--- src/rtl/dcache_pkg.sv ---
// Shared types and constants for the data-cache access controller.
// Covers the controller state encoding, access width codes, byte-strobe
// patterns, and the width legality helper.
package dcache_pkg;

  typedef enum logic [1:0] {
    IDLE = 2'd0,
    REQ  = 2'd1,
    RESP = 2'd2,
    DONE = 2'd3
  } state_t;

  localparam logic [2:0] W_BYTE = 3'd1;
  localparam logic [2:0] W_HALF = 3'd2;
  localparam logic [2:0] W_WORD = 3'd4;

  localparam logic [3:0] STRB_BYTE0   = 4'b0001;
  localparam logic [3:0] STRB_LO_HALF = 4'b0011;
  localparam logic [3:0] STRB_HI_HALF = 4'b1100;
  localparam logic [3:0] STRB_WORD    = 4'b1111;

  // Only byte, half and word accesses reach the bus; anything else is a no-op.
  function automatic logic width_ok(input logic [2:0] width);
    return (width == W_BYTE) || (width == W_HALF) || (width == W_WORD);
  endfunction

endpackage

--- src/rtl/dcache_access_ctrl_if.sv ---
// Word-aligned data memory bus: a valid/ready request channel plus a
// read-response channel (rvalid arrives at least one cycle after acceptance).
interface dcache_access_ctrl_if #(
  parameter int ADDR_W = 32
);

  logic              bus_valid;
  logic              bus_ready;
  logic              bus_we;
  logic [ADDR_W-1:0] bus_addr;
  logic [31:0]       bus_wdata;
  logic [3:0]        bus_wstrb;
  logic              bus_rvalid;
  logic [31:0]       bus_rdata;

  modport master (
    output bus_valid, bus_we, bus_addr, bus_wdata, bus_wstrb,
    input  bus_ready, bus_rvalid, bus_rdata
  );

  modport slave (
    input  bus_valid, bus_we, bus_addr, bus_wdata, bus_wstrb,
    output bus_ready, bus_rvalid, bus_rdata
  );

endinterface

--- src/rtl/dcache_lane_align.sv ---
// Byte-lane steering between the right-justified pipeline view and the
// word-aligned bus: store strobes/replication and load extract/extension.
// Half offsets use off[1] only and word accesses ignore the offset, so a
// misaligned access that reaches this block is silently masked.
module dcache_lane_align
  import dcache_pkg::*;
(
  input  logic [2:0]  width,
  input  logic [1:0]  off,
  input  logic        sign,
  input  logic [31:0] wdata,
  input  logic [31:0] bus_rdata,
  output logic [3:0]  wstrb,
  output logic [31:0] lane_wdata,
  output logic [31:0] rdata_ext
);

  logic [7:0]  rd_byte [4];
  logic [7:0]  sel_byte;
  logic [15:0] sel_half;

  for (genvar gi = 0; gi < 4; gi++) begin : g_lane
    assign rd_byte[gi] = bus_rdata[8*gi +: 8];
  end

  assign sel_byte = rd_byte[off];
  assign sel_half = off[1] ? bus_rdata[31:16] : bus_rdata[15:0];

  // Select strobes, replicated store data and extended load data by width.
  always_comb begin
    wstrb      = STRB_WORD;
    lane_wdata = wdata;
    rdata_ext  = bus_rdata;
    case (width)
      W_BYTE: begin
        wstrb      = STRB_BYTE0 << off;
        lane_wdata = {4{wdata[7:0]}};
        rdata_ext  = {{24{sign & sel_byte[7]}}, sel_byte};
      end
      W_HALF: begin
        wstrb      = off[1] ? STRB_HI_HALF : STRB_LO_HALF;
        lane_wdata = {2{wdata[15:0]}};
        rdata_ext  = {{16{sign & sel_half[15]}}, sel_half};
      end
      default: begin
        wstrb      = STRB_WORD;
        lane_wdata = wdata;
        rdata_ext  = bus_rdata;
      end
    endcase
  end

endmodule

--- src/rtl/dcache_access_ctrl.sv ---
// MEM-stage data access controller: turns one load or store into a single
// word-aligned bus transaction and stalls the pipeline until it completes.
// Optional build macro DCACHE_MISALIGN_TRAP_EN: misaligned half/word accesses
// skip the bus and complete immediately with misalign=1.
module dcache_access_ctrl
  import dcache_pkg::*;
#(
  parameter int ADDR_W = 32
) (
  input  logic              clk,
  input  logic              rst,
  input  logic              ren,
  input  logic [2:0]        rwidth,
  input  logic              rsign,
  input  logic              wen,
  input  logic [2:0]        wwidth,
  input  logic [ADDR_W-1:0] addr,
  input  logic [31:0]       wdata,
  output logic              stall,
  output logic              done,
  output logic [31:0]       rdata,
  output logic              misalign,
  dcache_access_ctrl_if.master bus
);

  state_t            state_reg;
  logic [ADDR_W-1:0] addr_reg;
  logic [2:0]        width_reg;
  logic              sign_reg;
  logic              we_reg;
  logic [31:0]       wdata_reg;
  logic              bus_valid_reg;
  logic              done_reg;
  logic              misalign_reg;
  logic [31:0]       rdata_reg;

  logic              req_load;
  logic              req_store;
  logic              req_legal;
  logic [2:0]        req_width;
  logic              req_misalign;

  logic [3:0]        lane_wstrb;
  logic [31:0]       lane_wdata;
  logic [31:0]       rdata_ext;

  // A load wins over a simultaneous store; illegal widths make no request.
  assign req_load  = ren && width_ok(rwidth);
  assign req_store = wen && width_ok(wwidth) && !req_load;
  assign req_legal = req_load || req_store;
  assign req_width = req_load ? rwidth : wwidth;

`ifdef DCACHE_MISALIGN_TRAP_EN
  assign req_misalign = ((req_width == W_HALF) && addr[0]) ||
                        ((req_width == W_WORD) && (addr[1:0] != 2'b00));
`else
  assign req_misalign = 1'b0;
`endif

  dcache_lane_align u_lane_align (
    .width      (width_reg),
    .off        (addr_reg[1:0]),
    .sign       (sign_reg),
    .wdata      (wdata_reg),
    .bus_rdata  (bus.bus_rdata),
    .wstrb      (lane_wstrb),
    .lane_wdata (lane_wdata),
    .rdata_ext  (rdata_ext)
  );

  // Access sequencer: latch request, hold the bus request until accepted,
  // wait for the read response, then pulse done for one cycle.
  always_ff @(posedge clk) begin
    if (rst) begin
      state_reg     <= IDLE;
      addr_reg      <= '0;
      width_reg     <= '0;
      sign_reg      <= 1'b0;
      we_reg        <= 1'b0;
      wdata_reg     <= '0;
      bus_valid_reg <= 1'b0;
      done_reg      <= 1'b0;
      misalign_reg  <= 1'b0;
      rdata_reg     <= '0;
    end else begin
      case (state_reg)
        IDLE: begin
          if (req_legal) begin
            addr_reg  <= addr;
            width_reg <= req_width;
            sign_reg  <= req_load & rsign;
            we_reg    <= req_store;
            wdata_reg <= wdata;
            if (req_misalign) begin
              state_reg    <= DONE;
              done_reg     <= 1'b1;
              misalign_reg <= 1'b1;
            end else begin
              state_reg     <= REQ;
              bus_valid_reg <= 1'b1;
            end
          end
        end
        REQ: begin
          if (bus.bus_ready) begin
            bus_valid_reg <= 1'b0;
            if (we_reg) begin
              state_reg <= DONE;
              done_reg  <= 1'b1;
            end else begin
              state_reg <= RESP;
            end
          end
        end
        RESP: begin
          if (bus.bus_rvalid) begin
            rdata_reg <= rdata_ext;
            state_reg <= DONE;
            done_reg  <= 1'b1;
          end
        end
        DONE: begin
          state_reg    <= IDLE;
          done_reg     <= 1'b0;
          misalign_reg <= 1'b0;
        end
        default: begin
          state_reg     <= IDLE;
          bus_valid_reg <= 1'b0;
          done_reg      <= 1'b0;
          misalign_reg  <= 1'b0;
        end
      endcase
    end
  end

  // Stall must rise in the request cycle itself, so it is decoded from inputs.
  assign stall = ((state_reg == IDLE) && req_legal) ||
                 (state_reg == REQ) || (state_reg == RESP);

  assign done     = done_reg;
  assign misalign = misalign_reg;
  assign rdata    = rdata_reg;

  assign bus.bus_valid = bus_valid_reg;
  assign bus.bus_we    = we_reg;
  assign bus.bus_addr  = {addr_reg[ADDR_W-1:2], 2'b00};
  assign bus.bus_wdata = lane_wdata;
  assign bus.bus_wstrb = lane_wstrb;

endmodule

--- src/flat_wrapper.sv ---
// flat-port wrapper written by rule: the top's interface ports become plain ports
module dcache_access_ctrl_flat import dcache_pkg::*;
#(
  parameter int ADDR_W = 32
)
  (clk, rst, ren, rwidth, rsign, wen, wwidth, addr, wdata, stall, done, rdata, misalign, bus_bus_valid, bus_bus_we, bus_bus_addr, bus_bus_wdata, bus_bus_wstrb, bus_bus_ready, bus_bus_rvalid, bus_bus_rdata);
  dcache_access_ctrl_if #(.ADDR_W(ADDR_W)) bus_i ();
  input  logic clk;
  input  logic rst;
  input  logic ren;
  input  logic [2:0] rwidth;
  input  logic rsign;
  input  logic wen;
  input  logic [2:0] wwidth;
  input  logic [ADDR_W-1:0] addr;
  input  logic [31:0] wdata;
  output logic stall;
  output logic done;
  output logic [31:0] rdata;
  output logic misalign;
  output wire logic [$bits(bus_i.bus_valid)-1:0] bus_bus_valid;
  output wire logic [$bits(bus_i.bus_we)-1:0] bus_bus_we;
  output wire logic [$bits(bus_i.bus_addr)-1:0] bus_bus_addr;
  output wire logic [$bits(bus_i.bus_wdata)-1:0] bus_bus_wdata;
  output wire logic [$bits(bus_i.bus_wstrb)-1:0] bus_bus_wstrb;
  input wire logic [$bits(bus_i.bus_ready)-1:0] bus_bus_ready;
  input wire logic [$bits(bus_i.bus_rvalid)-1:0] bus_bus_rvalid;
  input wire logic [$bits(bus_i.bus_rdata)-1:0] bus_bus_rdata;
  assign bus_bus_valid = bus_i.bus_valid;
  assign bus_bus_we = bus_i.bus_we;
  assign bus_bus_addr = bus_i.bus_addr;
  assign bus_bus_wdata = bus_i.bus_wdata;
  assign bus_bus_wstrb = bus_i.bus_wstrb;
  assign bus_i.bus_ready = bus_bus_ready;
  assign bus_i.bus_rvalid = bus_bus_rvalid;
  assign bus_i.bus_rdata = bus_bus_rdata;
  dcache_access_ctrl #(.ADDR_W(ADDR_W)) u_core (.clk(clk), .rst(rst), .ren(ren), .rwidth(rwidth), .rsign(rsign), .wen(wen), .wwidth(wwidth), .addr(addr), .wdata(wdata), .stall(stall), .done(done), .rdata(rdata), .misalign(misalign), .bus(bus_i));
endmodule
--- config.mk ---
export PLATFORM = asap7
export DESIGN_NAME = dcache_access_ctrl_flat
export DESIGN_NICKNAME = d
export VERILOG_FILES = /design/src/rtl/dcache_pkg.sv /design/src/rtl/dcache_access_ctrl_if.sv /design/src/rtl/dcache_lane_align.sv /design/src/rtl/dcache_access_ctrl.sv /design/src/flat_wrapper.sv
export SDC_FILE = /design/constraint.sdc
export NUM_CORES = 1
export LEC_CHECK = 0
export BUFFER_PORTS_ARGS = -buffer_cell BUFx3_ASAP7_75t_R
export CORE_AREA = 3 3 21.2 21.4
export CORNER = BC
export CTS_BUF_LIST = BUFx8_ASAP7_75t_R
export CTS_CLUSTER_SIZE = 16
export DETAILED_ROUTE_END_ITERATION = 6
export DIE_AREA = 0 0 24.2 24.4
export PLACE_DENSITY = 0.55
export SYNTH_ARGS = -nofsm -noshare
export SYNTH_HDL_FRONTEND = slang
export SYNTH_SLANG_ARGS = --single-unit
export TNS_END_PERCENT = 1
--- constraint.sdc ---
# times in ps, capacitances in fF
create_clock -name clk -period 362 [get_ports clk]
set_input_delay 36.2 -clock clk [delete_from_list [all_inputs] [get_ports clk]]
set_output_delay 36.2 -clock clk [all_outputs]
set_load 0.5 [all_outputs]
==> flow_summary.ini, run 1 <==
[floorplan]
die_w_um = 24.2
start_util = 0.249
core_um2 = 328
die_h_um = 24.4
rows = 67
ioPinCount = 214
die-area_um2 = 590

[global_route]
overflow = 0
grt_pass1_wl_mm = 3.74
grt_pass1_vias = 5816
grt_max_degree = 49
grtUsageTotal = 0.0530

[clock_network]
root_buffer = BUFx8
ctsHoldBuffers = 0
postCtsSetupRepairBufs = 0
cts_resized = 0
cts_buffers = 9
clk_path_buf_depth = 2
cts.sinks = 105
clk_latency_ps = 44
cts_tree = done
clk_pin_slew_ps = 16
htreeDepth = 3

[detailed_routing]
wl_m2_um = 924
drtPass1Iterations = 4
drc_errors = 0
via_count = 6277
via_per_inst = 6.79
postRouteWirelength_mm = 2.68
wl_m3_mm = 1.06
dr.first_iter.drc_count = 161
ant_nets = 0
route.m4.wl_um = 252
wl_per_cell_um = 2.90
top_layer_used = M5

[synth]
synth-seq-cells = 105
synth-seq-area-share = 0.374
ys_warn_count = 1
synth_cell_types = 35
netlist_area_um2 = 81.8
syn_area_per_cell_um2 = 0.126
synth_cells = 647

[placement]
place.gp.congestion = 0.554
dp_hpwl_mm = 2.15
io_buffers = 210
dp.cells = 909
place_ws_ps = 109
placed_cell_area_um2 = 97.6

[timing]
fin_setup_tns_ps = 0
skew_ps = 3.38
max_slew_margin = 0.522
postLayoutSetupSlackWorst_ps = 68.7
max_freq_mhz = 3410
slew_violations = 0
fin_crit_sh = 0.810
setup_viol = 0
hold_viol = 0
fin_crit_ps = 293
worstMarginPinSlew_ps = 153
rsz0062_at_grt = false

[status]
status = completed

[critical_path]
critPathLaunch = u_core.width_reg[0]$_SDFFE_PP0P_
worst-endpoint-required_ps = 326
crit_path_top_delay_cell = AND3x1
crit-reg2reg-launch = u_core.addr_reg[1]$_SDFFE_PP0P_
rr_worst_depth = 5
max_stage_delay_ps = 61
worstPathCellList = INVx2 -> AND3x1 -> NAND2x1 -> OA21x2 -> OAI21x1 -> BUFx3
crit_fanout = 18
worstPathArrival_ps = 257
worst-setup-path-type = register to primary output
regToRegSetupSlack_ps = 111
setup.worst_path.end_class = primary output
cp-start-kind = register
regToRegEndpoint = u_core.rdata[19]$_SDFFE_PP0P_

[finish]
finalNetCount = 895
final_cell_area_um2 = 99.8
stdcell_count = 925
areaGrowthSynthToFinish_pct = 22.1
drive_gt1_frac = 0.483
diodes = 0

[hold_path]
holdPathStages = 2
hold_path_end = u_core.sign_reg$_SDFFE_PP0P_
hold_class = input port to register
min_from = rsign

[job]
maxCapViolCount = 0

[power]
p_per_area_nw_per_um2 = 12800
ir_worst_vdd_mv = 2.53
p_leak_nw = 63.9
kinds of logic (layout without fill, tap and decap cells):
kind of cell / count (synthesis) / in the layout / share of synthesized area
compound gates: 212 / 212 / 0.323
xor+xnor: 2 / 2 / 0.00392
buf+inv: 186 / 328 / 0.143
flops: 105 / 105 / 0.374
other cells: 1 / 3 / 0.000535
simple gates: 141 / 141 / 0.155
per-layer routing:
metal	vias to the layer above	GRT usage
M7	-	0
M6	0	0
M5	0	0.0518
M4	191	0.0259
M3	363	0.0883
M2	3294	0.0992
M1	2429	-
worst max path at each step:
stage	endpoint	depth (start not counted)
2_1_floorplan	bus_bus_wdata[29]	7
3_3_place_gp	u_core.rdata[18]$_SDFFE_PP0P_	5
3_5_place_dp	u_core.rdata[20]$_SDFFE_PP0P_	5
4_1_cts	bus_bus_wdata[24]	6
5_1_grt	bus_bus_wdata[24]	6
6_report	bus_bus_wdata[24]	6
report_power, final:
group          leakage [nW]  internal [W]  switching [W]
clock network          1.80      0.000141       0.000152
registers              17.1      0.000512      0.0000432
logic                  45.0      0.000233       0.000192
synthesized netlist by cell type:
| master | n | area [um2] |
|---|---|---|
| INVx1 | 89 | 3.89 |
| AO31x2 | 1 | 0.233 |
| NOR3x1 | 2 | 0.321 |
| XNOR2x2 | 1 | 0.160 |
| OR3x1 | 7 | 0.612 |
| AO21x1 | 29 | 2.54 |
| NAND3x1 | 1 | 0.160 |
| AO22x1 | 1 | 0.131 |
| AO211x2 | 2 | 0.467 |
| AND2x2 | 13 | 1.14 |
| OA211x2 | 78 | 9.10 |
| XOR2x2 | 1 | 0.160 |
| BUFx6f | 5 | 0.729 |
| AND4x1 | 3 | 0.306 |
| NAND2x2 | 1 | 0.146 |
| AND3x1 | 27 | 2.36 |
| NOR2x1 | 3 | 0.262 |
| AOI22x1 | 1 | 0.146 |
| BUFx3 | 3 | 0.262 |
| TIELOx1 | 1 | 0.0437 |
| DFFHQNx1 | 105 | 30.6 |
| OR2x2 | 2 | 0.175 |
| AO32x1 | 3 | 0.350 |
| AO22x2 | 1 | 0.146 |
| NAND2x1 | 79 | 6.91 |
| OAI21x1 | 24 | 2.80 |
| AO221x1 | 7 | 1.02 |
| OR4x1 | 3 | 0.306 |
| BUFx4f | 8 | 0.933 |
| OA31x2 | 16 | 3.50 |
| AOI21x1 | 13 | 1.52 |
| INVx2 | 4 | 0.233 |
| BUFx2 | 77 | 5.61 |
| OA21x2 | 28 | 2.86 |
| AOI221x1 | 8 | 1.63 |
worst max-delay path: cells and delay by family (launching register included):
kind	cells	cell delay [ps]
AO/OA/AOI/OAI	2	32
buffers and inverters	2	29
flip-flops	1	51
AND/OR/NAND/NOR	2	94
cell usage in the layout (no fill, tap or decap), drive strengths merged, types with 2 or more instances in the layout:
master,synthesis,layout
OA211,78,78
BUF,93,230
TIELO,1,3
DFFHQN,105,105
OR3,7,7
AND2,13,13
AO22,2,2
OA31,16,16
AO32,3,3
NAND2,80,80
AO221,7,7
NOR3,2,2
OR2,2,2
NOR2,3,3
AO211,2,2
AOI21,13,13
AO21,29,29
INV,93,98
OA21,28,28
AND4,3,3
AND3,27,27
OR4,3,3
AOI221,8,8
OAI21,24,24
stage by stage:
stage,hold slack [ps],power [W],util
floorplan,40.5,0.000870,-
global placement,42.2,0.00100,0.297
detailed placement,42.0,0.00100,0.297
CTS,3.54,0.00129,0.304
global route,3.38,0.00132,0.304
finish,6.36,0.00127,0.304
layout make-up:
type / instances / area (um2)
clock inverters: 5 / 0.262
clock buffers: 11 / 1.92
repair buffers: 219 / 19.4
tie cells: 3 / 0.131
flip-flops and latches: 105 / 30.6
inverters: 93 / 4.14
multi-input cells: 355 / 39.5
fillers: 1526 / 228
well taps: 134 / 3.91
Note: power is estimated with default switching activity, not from simulation.
==> run 2: changes to the inputs <==
Clock period 362 ps to 280 ps, I/O delays scaled along.
==> run 2 against run 1 <==
  * Cell count up 4.3%
  * Clock power up 37%
  * Global-route usage up 0.13 points
  * Design area up 3.4%
  * Critical path depth down 1
  * Register-to-register slack worse by 57 ps
  * Sequential cell count unchanged
  * Sequential share of layout area down 1.0 points
  * Via count up 1.7%
  * Critical path type unchanged
  * Critical endpoint is now bus_bus_wdata[31]
==> flow_summary.ini, run 2 (synthesis gave the netlist of run 1 again) <==
[status]
status = completed

[finish]
final_cell_area_um2 = 103
post-route-util = 0.314
seqCellArea_um2 = 30.6
fillers = 1565
drive_gt1_frac = 0.510
diodes = 0
multi_input_area_um2 = 39.5
finalNetCount = 935
areaGrowthSynthToFinish_pct = 26.2
mostFrequentLayoutCell = BUFx3
layout_common_cells = 222 x BUFx3, 105 x DFFHQNx1, 88 x INVx1

[detailed_routing]
wl_per_cell_um = 2.85
via_per_inst = 6.62
dr.first_iter.drc_count = 145
postRouteWirelength_mm = 2.75
via_count = 6384
ant_nets = 0
drtPass1Iterations = 4
drc_errors = 0

[critical_path]
crit-reg2reg-launch = u_core.addr_reg[1]$_SDFFE_PP0P_
setup.worst_path.end_class = primary output
worst-endpoint-required_ps = 252
worstPathCellList = INVx2 -> OR3x1 -> NAND2x2 -> OAI21x1 -> BUFx3
regToRegEndpoint = u_core.rdata[19]$_SDFFE_PP0P_
cp-start-kind = register
regToRegSetupSlack_ps = 54
cp.depth = 5
crit_path_top_delay_cell = NAND2x2
rr_worst_depth = 7
worstPathArrival_ps = 240
crit_family = simple AND/OR/NAND/NOR gates
crit_fanout = 19
max_stage_delay_ps = 53
path_buf_inv = 2
critPathLaunch = u_core.width_reg[2]$_SDFFE_PP0P_
worst-setup-path-type = register to primary output

[timing]
max_freq_mhz = 3740
setup_viol = 0
hold_viol = 0
rsz0062_at_grt = false
slew_violations = 0
fin_setup_tns_ps = 0
max_slew_margin = 0.655
skew_ps = 3.16
fin_crit_sh = 0.956
worstMarginPinSlew_ps = 110
fin_crit_ps = 268

[placement]
io_buffers = 210
placed_cell_area_um2 = 98.5
place.gp.congestion = 0.552
dp_hpwl_mm = 2.23

[clock_network]
cts_tree = done
clk_pin_slew_ps = 16
cts_buffers = 9
clk_path_buf_depth = 2
cts.sinks = 105
clk_latency_ps = 43
htreeDepth = 3
cts_resized = 0
postCtsSetupRepairBufs = 0
root_buffer = BUFx8

[power]
clock_power_share = 0.239
power.switching_w = 0.000511
netSwitchingFraction = 0.303
p_leak_nw = 66.5
seqPwrFrac = 0.425
internal_power_w = 0.00118
p_per_area_nw_per_um2 = 16300
ir_worst_vdd_mv = 4.00
power_frac_comb = 0.336

[global_route]
grtUsageTotal = 0.0543
grt_pass1_wl_mm = 3.83
grt_pass1_vias = 5999
overflow = 0
grt_max_degree = 44

[floorplan]
die_h_um = 24.4
ioPinCount = 214
die_w_um = 24.2
die-area_um2 = 590
core_um2 = 328
rows = 67
start_util = 0.249

[hold_path]
holdPathStages = 2
hold_class = input port to register
hold_path_end = u_core.addr_reg[16]$_SDFFE_PP0P_
min_from = addr[16]

[job]
maxCapViolCount = 0
==> run 2: final cells by class <==
cell class,instances,area share
multi-input combinational,355,0.382
sequential,105,0.297
timing repair buffer,259,0.219
inverter,93,0.0401
tap,134,0.0379
clock buffer,12,0.0203
clock inverter,4,0.00297
tie,3,0.00127
==> run 2: worst max-delay path by stage <==
stage and end:
2_1_floorplan u_core.rdata[16]$_SDFFE_PP0P_, 3_3_place_gp u_core.rdata[27]$_SDFFE_PP0P_, 3_5_place_dp u_core.rdata[27]$_SDFFE_PP0P_, 4_1_cts bus_bus_wdata[31], 5_1_grt bus_bus_wdata[26], 6_report bus_bus_wdata[31]
==> run 2: through the flow <==
stage	cells	worst slack, ps	hold slack [ps]	total power (W)
4_1_cts	941	11.6	0.0335	0.00170
6_report	965	12.4	2.65	0.00169
5_1_grt	965	0.375	0.00543	0.00175
2_1_floorplan	649	81.4	33.2	0.00112
3_5_place_dp	918	54.3	42.6	0.00130
3_3_place_gp	918	56.3	42.3	0.00130
==> run 2: what timing repair did <==
action,CTS,global route
endpoints found under the setup margin,0,0
hold buffers,7,24
hold endpoints to repair,7,24
==> run 2: layer usage <==
metal | vias to the layer above | wire (um) | global-route usage
M7 | - | 0 | 0
M6 | 0 | 0 | 0
M5 | 0 | 410 | 0.0500
M4 | 190 | 242 | 0.0268
M3 | 359 | 1130 | 0.0946
M2 | 3326 | 963 | 0.0995
M1 | 2509 | - | -
==> run 2: power by group through the flow <==
stage                     clock network, W  logic [W]  registers (W)
after floorplan                          0   0.000398       0.000727
after global routing              0.000431   0.000603       0.000720
final                             0.000403   0.000567       0.000716
after global placement                   0   0.000565       0.000736
after detailed placement                 0   0.000566       0.000736
after CTS                         0.000415   0.000570       0.000717
==> run 3: changes to the inputs <==
Settings changed: PLACE_DENSITY 0.55 to 0.46.
==> run 3 against run 2 <==
  * Cell count is 1.5% higher
  * Wire length shrank 0.18%
  * First-iteration DRC count shrank 9.0%
  * Count of clock-buffer cells in the layout down 1
  * Register-to-register slack better by 9.8 ps
  * Highest routed layer unchanged
  * Total power shrank 0.31%
  * Via count up 0.64%
  * Design area is 0.76% higher
  * Sequential power is essentially flat
  * Combinational power increased by 0.7%
  * Sequential share of layout area is 0.22 points lower
==> flow_summary.ini, run 3 (synthesis gave the netlist of run 1 again) <==
[floorplan]
core_um2 = 328
ioPinCount = 214
rows = 67
die_w_um = 24.2
start_util = 0.249
die_h_um = 24.4
die-area_um2 = 590

[critical_path]
crit_path_top_delay_cell = DFFHQNx1
worstPathArrival_ps = 230
cp-start-kind = register
worst-setup-path-type = register to primary output
max_stage_delay_ps = 59
crit_fanout = 18
setup.worst_path.end_class = primary output
worst-endpoint-required_ps = 252
worstPathCellList = NAND2x1 -> AO31x2 -> BUFx6f -> OAI21x1 -> BUFx3

[placement]
io_buffers = 210
place.gp.congestion = 0.540
dp.cells = 918
placed_cell_area_um2 = 98.4
dp_hpwl_mm = 2.20

[global_route]
grtUsageTotal = 0.0548
grt_pass1_wl_mm = 3.86
grt_pass1_vias = 5983
overflow = 0
grt_max_degree = 41

[status]
status = completed

[detailed_routing]
dr.first_iter.drc_count = 132
via_per_inst = 6.56
wl_per_cell_um = 2.80
route.m4.wl_um = 235
via_count = 6425
ant_nets = 0
wl_m3_mm = 1.12
drc_errors = 0
wl_m2_mm = 1.02
drtPass1Iterations = 4
postRouteWirelength_mm = 2.74

[clock_network]
cts.sinks = 105
clk_path_buf_depth = 2
root_buffer = BUFx8
cts_buffers = 9
cts_resized = 0
clk_latency_ps = 44
clk_pin_slew_ps = 16
htreeDepth = 3
cts_tree = done

[finish]
diodes = 0
mostFrequentLayoutCell = BUFx3
layout_common_cells = 224 x BUFx3, 105 x DFFHQNx1, 89 x INVx1
final_cell_area_um2 = 104
stdcell_count = 979
finalNetCount = 949
areaGrowthSynthToFinish_pct = 27.2
drive_gt1_frac = 0.517

[timing]
max_freq_mhz = 3880
max_slew_margin = 0.675
fin_crit_sh = 0.922
slew_violations = 0
skew_ps = 3.42
hold_viol = 0
rsz0062_at_grt = false
hold-worst-slack_ps = 2.55
setup_viol = 0
fin_crit_ps = 258
fin_setup_tns_ps = 0
worstMarginPinSlew_ps = 104

[power]
ir_worst_vdd_mv = 3.85
p_leak_nw = 66.9
p_per_area_nw_per_um2 = 16200

[job]
maxCapViolCount = 0

[hold_path]
hold_class = input port to register
==> run 3: changes by cell type in the layout (fill, tap and decap cells not counted), sizes merged <==
cell,before,now
BUF,271,284
INV,97,98
==> run 3: critical path: cells and delay by family, from the launching register on <==
family	cells	cell delay [ps]
flip-flops	1	59
AO/OA/AOI/OAI	2	57
buffers and inverters	2	42
AND/OR/NAND/NOR	1	26
==> run 3: final timing paths <==
path                                    startpoint                          endpoint  slack [ps]  cells after the start
setup reg to reg  u_core.width_reg[1]$_SDFFE_PP0P_      u_core.rdata[2]$_SDFFE_PP0P_          64                      6
hold / removal                            wdata[4]  u_core.wdata_reg[4]$_SDFFE_PP0P_           3                      2
setup / recovery  u_core.state_reg[0]$_SDFFE_PP0P_                             stall          22                      5
hold reg to reg      u_core.rdata[14]$_SDFFE_PP0P_     u_core.rdata[14]$_SDFFE_PP0P_          43                      1
==> run 3: cell type report <==
type | count | area [um2]
Fill cell | 1548 | 224
Multi-Input combinational cell | 355 | 39.5
Sequential cell | 105 | 30.6
Timing Repair Buffer | 273 | 23.5
Inverter | 93 | 4.14
Tap cell | 134 | 3.91
Clock buffer | 11 | 1.92
Clock inverter | 5 | 0.365
Tie cell | 3 | 0.131
==> run 3: per-stage QoR <==
step / utilization / setup WS, ps / power (W)
6_report: 0.317 / 22.0 / 0.00168
5_1_grt: 0.317 / 8.90 / 0.00175
4_1_cts: 0.311 / 15.7 / 0.00169
3_5_place_dp: 0.300 / 59.6 / 0.00130
3_3_place_gp: 0.300 / 61.7 / 0.00130
2_1_floorplan: - / 81.4 / 0.00112
==> run 3: timing repair <==
item | 4_1_cts | 5_1_grt
hold buffers | 20 | 25
endpoints found under the setup margin | 0 | 0
setup buffers | 0 | 0
hold endpoints to repair | 20 | 25
==> run 3: routing by layer <==
layer,vias to the layer above,global-route usage,share of wire
M1,2537,-,-
M2,3361,0.107,0.37
M3,344,0.0936,0.41
M4,183,0.0252,0.086
M5,0,0.0468,0.14
M6,0,0,0
M7,-,0,0
==> run 3: power breakdown <==
part           leakage, nW  internal [W]  total [W]  switching (W)
sequential            17.1      0.000662   0.000715      0.0000530
combinational         47.9      0.000313   0.000571       0.000258
clock                 1.92      0.000187   0.000395       0.000208
total                 66.9       0.00116    0.00168       0.000519
